===== config.mk =====
export PLATFORM = ihp-sg13g2
export DESIGN_NAME = qk_seq_ctrl
export DESIGN_NICKNAME = d
export VERILOG_FILES = /design/src/rtl/qk_seq_ctrl.sv
export SDC_FILE = /design/constraint.sdc
export NUM_CORES = 1
export LEC_CHECK = 0
export BUFFER_PORTS_ARGS = -buffer_cell sg13g2_buf_1
export CAP_MARGIN = 20
export CORE_MARGIN = 35
export CORE_UTILIZATION = 45
export CTS_BUF_LIST = sg13g2_buf_16
export DETAILED_ROUTE_END_ITERATION = 8
export PLACE_DENSITY = 0.69
export SLEW_MARGIN = 20
export SYNTH_ARGS = -nofsm -noshare
export SYNTH_HDL_FRONTEND = slang
export SYNTH_SLANG_ARGS = --single-unit

===== constraint.sdc =====
create_clock -name clk -period 2.2 [get_ports clk]
set_clock_uncertainty 0.1 [all_clocks]
set_input_delay 0.55 -clock clk [delete_from_list [all_inputs] [get_ports clk]]
set_output_delay 0.55 -clock clk [all_outputs]
set_load 0.02 [all_outputs]

===== src/rtl/qk_seq_ctrl.sv =====
// Q/K attention fullchip sequencer: streams Q and K vectors from the host into
// per-core memories, then issues the load, execute and drain phases on each core's bus.
module qk_seq_ctrl #(
  parameter int num_core = 2,
  parameter int bw       = 4,
  parameter int pr       = 8,
  parameter int col      = 8,
  parameter int addr_bw  = 4,
  parameter int gap      = 10
) (
  input  logic                                 clk,
  input  logic                                 reset,
  input  logic                                 start,
  input  logic [addr_bw:0]                     n_q,
  input  logic [1:0]                           mode_in,
  input  logic [pr*bw-1:0]                     in_data,
  input  logic                                 in_valid,
  output logic                                 in_ready,
  output logic [num_core*(9+2*addr_bw)-1:0]    inst,
  output logic [num_core*pr*bw-1:0]            mem_in,
  output logic                                 width_mode,
  output logic                                 sign_mode,
  output logic                                 busy,
  output logic                                 done,
  output logic [2:0]                           phase
);
  localparam int IW      = 9 + 2*addr_bw;
  localparam int LW      = pr*bw;
  localparam int F_PWR   = 0;
  localparam int F_KWR   = 2;
  localparam int F_KRD   = 3;
  localparam int F_QWR   = 4;
  localparam int F_QRD   = 5;
  localparam int F_LOAD  = 6;
  localparam int F_EXE   = 7;
  localparam int F_PADD  = 8;
  localparam int F_QKADD = 8 + addr_bw;
  localparam int F_OFR   = IW - 1;

  typedef enum logic [3:0] {
    S_IDLE, S_QWR, S_KWR, S_GAP1, S_LOAD, S_GAP2, S_EXEC, S_GAP3, S_DRAIN, S_DONE
  } state_t;

  state_t             state;
  logic [31:0]        cnt;
  logic [addr_bw:0]   nq;
  logic               nq_ok;
  logic               beat;
  logic [31:0]        nq_last;

  function automatic logic [addr_bw-1:0] addr_of(input logic [31:0] v);
    return v[addr_bw-1:0];
  endfunction

  assign in_ready = (state == S_QWR) || (state == S_KWR);
  assign beat     = in_valid && in_ready;
  assign nq_ok    = (n_q != '0) && (32'(n_q) <= (32'd1 << addr_bw));
  assign nq_last  = 32'(nq) - 32'd1;

  always_comb begin
    phase = 3'd0;
    case (state)
      S_QWR:                  phase = 3'd1;
      S_KWR:                  phase = 3'd2;
      S_GAP1, S_GAP2, S_GAP3: phase = 3'd3;
      S_LOAD:                 phase = 3'd4;
      S_EXEC:                 phase = 3'd5;
      S_DRAIN:                phase = 3'd6;
      S_DONE:                 phase = 3'd7;
      default:                phase = 3'd0;
    endcase
  end

  // Bus outputs are decoded from the pre-edge (state, cnt), so they trail state by one cycle.
  always_ff @(posedge clk) begin
    if (!reset) begin
      state      <= S_IDLE;
      cnt        <= '0;
      nq         <= '0;
      inst       <= '0;
      mem_in     <= '0;
      busy       <= 1'b0;
      done       <= 1'b0;
      width_mode <= 1'b0;
      sign_mode  <= 1'b0;
    end else begin
      inst <= '0;
      done <= 1'b0;
      busy <= (state != S_IDLE) && (state != S_DONE);
      case (state)
        S_IDLE: begin
          if (start && nq_ok) begin
            nq         <= n_q;
            width_mode <= mode_in[1];
            sign_mode  <= mode_in[0];
            cnt        <= '0;
            state      <= S_QWR;
          end
        end
        S_QWR: begin
          if (beat) begin
            for (int unsigned c = 0; c < num_core; c++) begin
              inst[c*IW + F_QWR]              <= 1'b1;
              inst[c*IW + F_QKADD +: addr_bw] <= addr_of(cnt);
              mem_in[c*LW +: LW]              <= in_data;
            end
            if (cnt == nq_last) begin
              cnt   <= '0;
              state <= S_KWR;
            end else begin
              cnt <= cnt + 32'd1;
            end
          end
        end
        S_KWR: begin
          if (beat) begin
            for (int unsigned c = 0; c < num_core; c++) begin
              if (cnt >= c*col && cnt < (c+1)*col) begin
                inst[c*IW + F_KWR]              <= 1'b1;
                inst[c*IW + F_QKADD +: addr_bw] <= addr_of(cnt - c*col);
                mem_in[c*LW +: LW]              <= in_data;
              end
            end
            if (cnt == 32'(num_core*col - 1)) begin
              cnt   <= '0;
              state <= S_GAP1;
            end else begin
              cnt <= cnt + 32'd1;
            end
          end
        end
        S_GAP1, S_GAP2, S_GAP3: begin
          if (cnt == 32'(gap - 1)) begin
            cnt   <= '0;
            state <= (state == S_GAP1) ? S_LOAD : (state == S_GAP2) ? S_EXEC : S_DRAIN;
          end else begin
            cnt <= cnt + 32'd1;
          end
        end
        S_LOAD: begin
          // k=0 and k=col+1 bracket the kmem reads so the load pipeline fills and flushes.
          for (int unsigned c = 0; c < num_core; c++) begin
            inst[c*IW + F_LOAD] <= 1'b1;
            inst[c*IW + F_KRD]  <= (cnt >= 32'd1) && (cnt <= 32'(col));
            if (cnt >= 32'd2 && cnt <= 32'(col))
              inst[c*IW + F_QKADD +: addr_bw] <= addr_of(cnt - 32'd1);
          end
          if (cnt == 32'(col + 1)) begin
            cnt   <= '0;
            state <= S_GAP2;
          end else begin
            cnt <= cnt + 32'd1;
          end
        end
        S_EXEC: begin
          for (int unsigned c = 0; c < num_core; c++) begin
            inst[c*IW + F_EXE]              <= 1'b1;
            inst[c*IW + F_QRD]              <= 1'b1;
            inst[c*IW + F_QKADD +: addr_bw] <= addr_of(cnt);
          end
          if (cnt == nq_last) begin
            cnt   <= '0;
            state <= S_GAP3;
          end else begin
            cnt <= cnt + 32'd1;
          end
        end
        S_DRAIN: begin
          for (int unsigned c = 0; c < num_core; c++) begin
            inst[c*IW + F_OFR]             <= 1'b1;
            inst[c*IW + F_PWR]             <= 1'b1;
            inst[c*IW + F_PADD +: addr_bw] <= addr_of(cnt);
          end
          if (cnt == nq_last) begin
            cnt   <= '0;
            state <= S_DONE;
          end else begin
            cnt <= cnt + 32'd1;
          end
        end
        S_DONE: begin
          done  <= 1'b1;
          state <= S_IDLE;
        end
        default: state <= S_IDLE;
      endcase
    end
  end
endmodule


==> impl_metrics.csv <==
group,metric,value,unit
timing,finalSetupViolCount,0,
synthesis,ys_ff_latch,130,
floorplan,die_w,233,um
worst_setup_path,critPathKind,"in2reg",
timing,worst_pin_slew,298,ps
timing,post-route-min-period,1910,ps
synthesis,avgSynthCellArea,17.7,sq um
detailed_routing,dr.pass1.iters,4,
final_layout,final_layout_size_suffix_gt1_share,7.67,%
clock_tree,cts_sinks,130,
placement,place.gp.congestion,0.538,
synthesis,yosys_warnings,1,
detailed_routing,ant_nets,0,
floorplan,ioPinCount,149,
detailed_routing,viasPerCell,5.18,
clock_tree,clk_pin_slew,20,ps
clock_tree,cts_tree,"done",
worst_setup_path,r2r_start,"cnt[21]",
synthesis,syn_area,12000,sq um
global_route,grt_use_total,6.21,%
flow_run,drv_cap,0,
power_and_ir_drop,vdd_ir_drop_max,18000,uV
final_layout,num_antenna_cells,0,
synthesis,seq_area_frac_synth,53.2,%
clock_tree,cts_buffer_depth,3,
synthesis,netlist_instances,674,
global_route,grt_overflow,0,
global_route,antenna_found_initial,0,
detailed_routing,vias,5204,
floorplan,initial_core_util,46.3,%
final_layout,utilization,62.1,%
floorplan,row_count,42,
timing,maxSlewViolCount,0,
worst_setup_path,cp_data_required_time,2250,ps
timing,slew_headroom,88.1,%
placement,hpwl,20.1,mm
timing,fmax,0.522,GHz
detailed_routing,drt_iter0_drc,245,
final_layout,n_fill_cell,1346,
power_and_ir_drop,power-per-cell-area,506,nW/um^2
min_path,worstHoldStart,"mem_in[60]",
clock_tree,cts_setup_buffers,0,
clock_tree,cts_buffers,49,
worst_setup_path,cp-end-kind,"register",
detailed_routing,drc,0,
timing,hold_viol_final,0,
final_layout,multi_input_area,4820,sq um
final_layout,nNetsFinal,1047,
worst_setup_path,crit_arrival,1960,ps
timing,rsz0062_at_grt,"no",
power_and_ir_drop,p_leak,714,nW
global_route,grt_pass1_vias,5526,
run_status,status,"finished, violations left",
clock_tree,htree_num_levels,5,
floorplan,tap_cells,0,
timing,setup_tns,0,ps
final_layout,seq_area,6370,sq um
worst_setup_path,startpoint,"n_q[0]",
floorplan,fp.dieH,233,um
floorplan,coreArea,25800,sq um
floorplan,die_area,54300,sq um
placement,io_buffer_count,146,
timing,period_share,87.0,%
power_and_ir_drop,power.total,8.12,mW
clock_tree,cts-root-buf,"buf_16",
run_status,violations,"max-fanout violations",
clock_tree,postCtsHoldBufs,0,
global_route,grt_max_degree,17,
timing,drv_fanout,1,
final_layout,areaGrowthSynthToFinish,34.1,%
detailed_routing,routed_wl,25.4,mm
synthesis,synth_cell_types,42,
global_route,grt_pass1_wl,38.9,mm
clock_tree,post_cts_resized,0,
min_path,min_path_type,"reg2reg",
worst_setup_path,critPathLaunchType,"input pin",
clock_tree,clock_latency,290,ps
worst_setup_path,path_max_fanout,8,
detailed_routing,wl_per_cell,25.3,um
==> placed cells by master (no fill, tap or decap), types with 2 or more instances in the layout <==
cell type    n
buf_1      201
dfrbpq_1   130
tiehi      130
nand2_1     63
and2_1      59
nor2_1      57
a21oi_1     53
buf_16      49
mux2_1      40
nand2b_1    38
xor2_1      21
o21ai_1     18
nor3_1      17
inv_1       15
nand4_1     14
nand3_1     14
xnor2_1     13
nor4_1       8
and3_1       8
buf_2        7
nor4_2       6
a21o_1       5
and4_1       4
a22oi_1      3
or2_1        3
or4_1        3
or2_2        3
nand3b_1     2
or3_1        2
a221oi_1     2
nor2_2       2
nor2b_1      2
tielo        2
buf_4        2
==> cell usage after synthesis <==
cell type / count / area [sq um]
nand2b_1: 38 / 345
tielo: 1 / 7.26
nor3_2: 1 / 16.3
a221oi_1: 2 / 29.0
nand2_1: 63 / 457
inv_1: 13 / 70.8
tiehi: 1 / 7.26
and2_1: 59 / 535
dfrbpq_1: 130 / 6370
buf_4: 4 / 58.1
a21oi_1: 53 / 481
buf_8: 8 / 189
nor3_1: 17 / 154
nor4_1: 8 / 87.1
or3_1: 2 / 25.4
a22oi_1: 3 / 32.5
a21oi_2: 1 / 14.5
nor2_1: 57 / 414
nor2_2: 2 / 21.8
xor2_1: 21 / 305
xnor2_1: 13 / 189
or2_2: 3 / 32.7
buf_2: 12 / 109
o21ai_1: 18 / 163
and4_2: 1 / 16.3
inv_4: 1 / 10.9
nand3b_1: 2 / 25.4
a21o_1: 5 / 63.5
or4_1: 3 / 43.5
mux2_1: 40 / 726
inv_2: 1 / 7.26
nand2_2: 1 / 10.9
buf_16: 1 / 45.4
and3_1: 8 / 102
buf_1: 37 / 269
nor4_2: 6 / 131
and4_1: 4 / 58.1
nor2b_1: 2 / 18.1
nand3_1: 14 / 127
nand4_1: 14 / 152
or4_2: 1 / 16.3
or2_1: 3 / 27.2
==> layer usage <==
layer   routed length, um  GRT usage (%)
Metal2              14100           15.6
Metal3              11100           9.82
Metal4                276              0
Metal5                  0              0
==> final timing paths <==
path,cells after the start,slack [ps],end
setup / recovery,11,290,cnt[14]
hold / removal,2,200,mem_in[60]
hold reg to reg,2,200,mem_in[60]
setup reg to reg,9,300,mem_in[19]
==> registers in the layout, indices dropped and copies added, names as in the netlist <==
register,count
mem_in,64
cnt,32
inst,18
nq,5
state,4
phase,3
busy,1
done,1
sign_mode,1
width_mode,1
==> through the flow <==
stage	hold slack [ps]	instance area, sq um	std cells	worst slack (ps)
after CTS	201	16000	1004	267
after floorplan	217	12900	804	265
final	199	16000	1004	286
after global routing	214	16000	1004	149
after detailed placement	195	13800	953	6.10
after global placement	190	13800	953	110
==> final cells by class <==
class | instances | share of cell area (%)
Multi-Input combinational cell | 465 | 30.0
Tie cell | 132 | 5.97
Inverter | 15 | 0.554
Clock buffer | 49 | 13.9
Sequential cell | 130 | 39.7
Clock inverter | 2 | 0.0679
Timing Repair Buffer | 211 | 9.82
==> report_power, final <==
group	total (mW)	internal [mW]	switching, mW
logic	0.489	0.209	0.279
clock network	4.27	3.22	1.05
registers	3.36	3.33	0.0341
==> logic make-up after synthesis <==
kind of cell    Yosys count  share of synthesized area, %
compound gates           82                          6.55
simple gates            309                          23.5
buf+inv                  77                          6.34
other cells               2                         0.121
flops                   130                          53.2
mux                      40                          6.07
xor+xnor                 34                          4.13
==> worst max-delay path, cell delays in order <==
cell and delay, ps:
buf_1 70, nor4_2 150, xnor2_1 180, nand4_1 160, a21o_1 190, nor3_1 140
buf_2 170, buf_1 110, nand2_1 70, xor2_1 110, nor2_1 70
(Power assumes the default switching activity.)
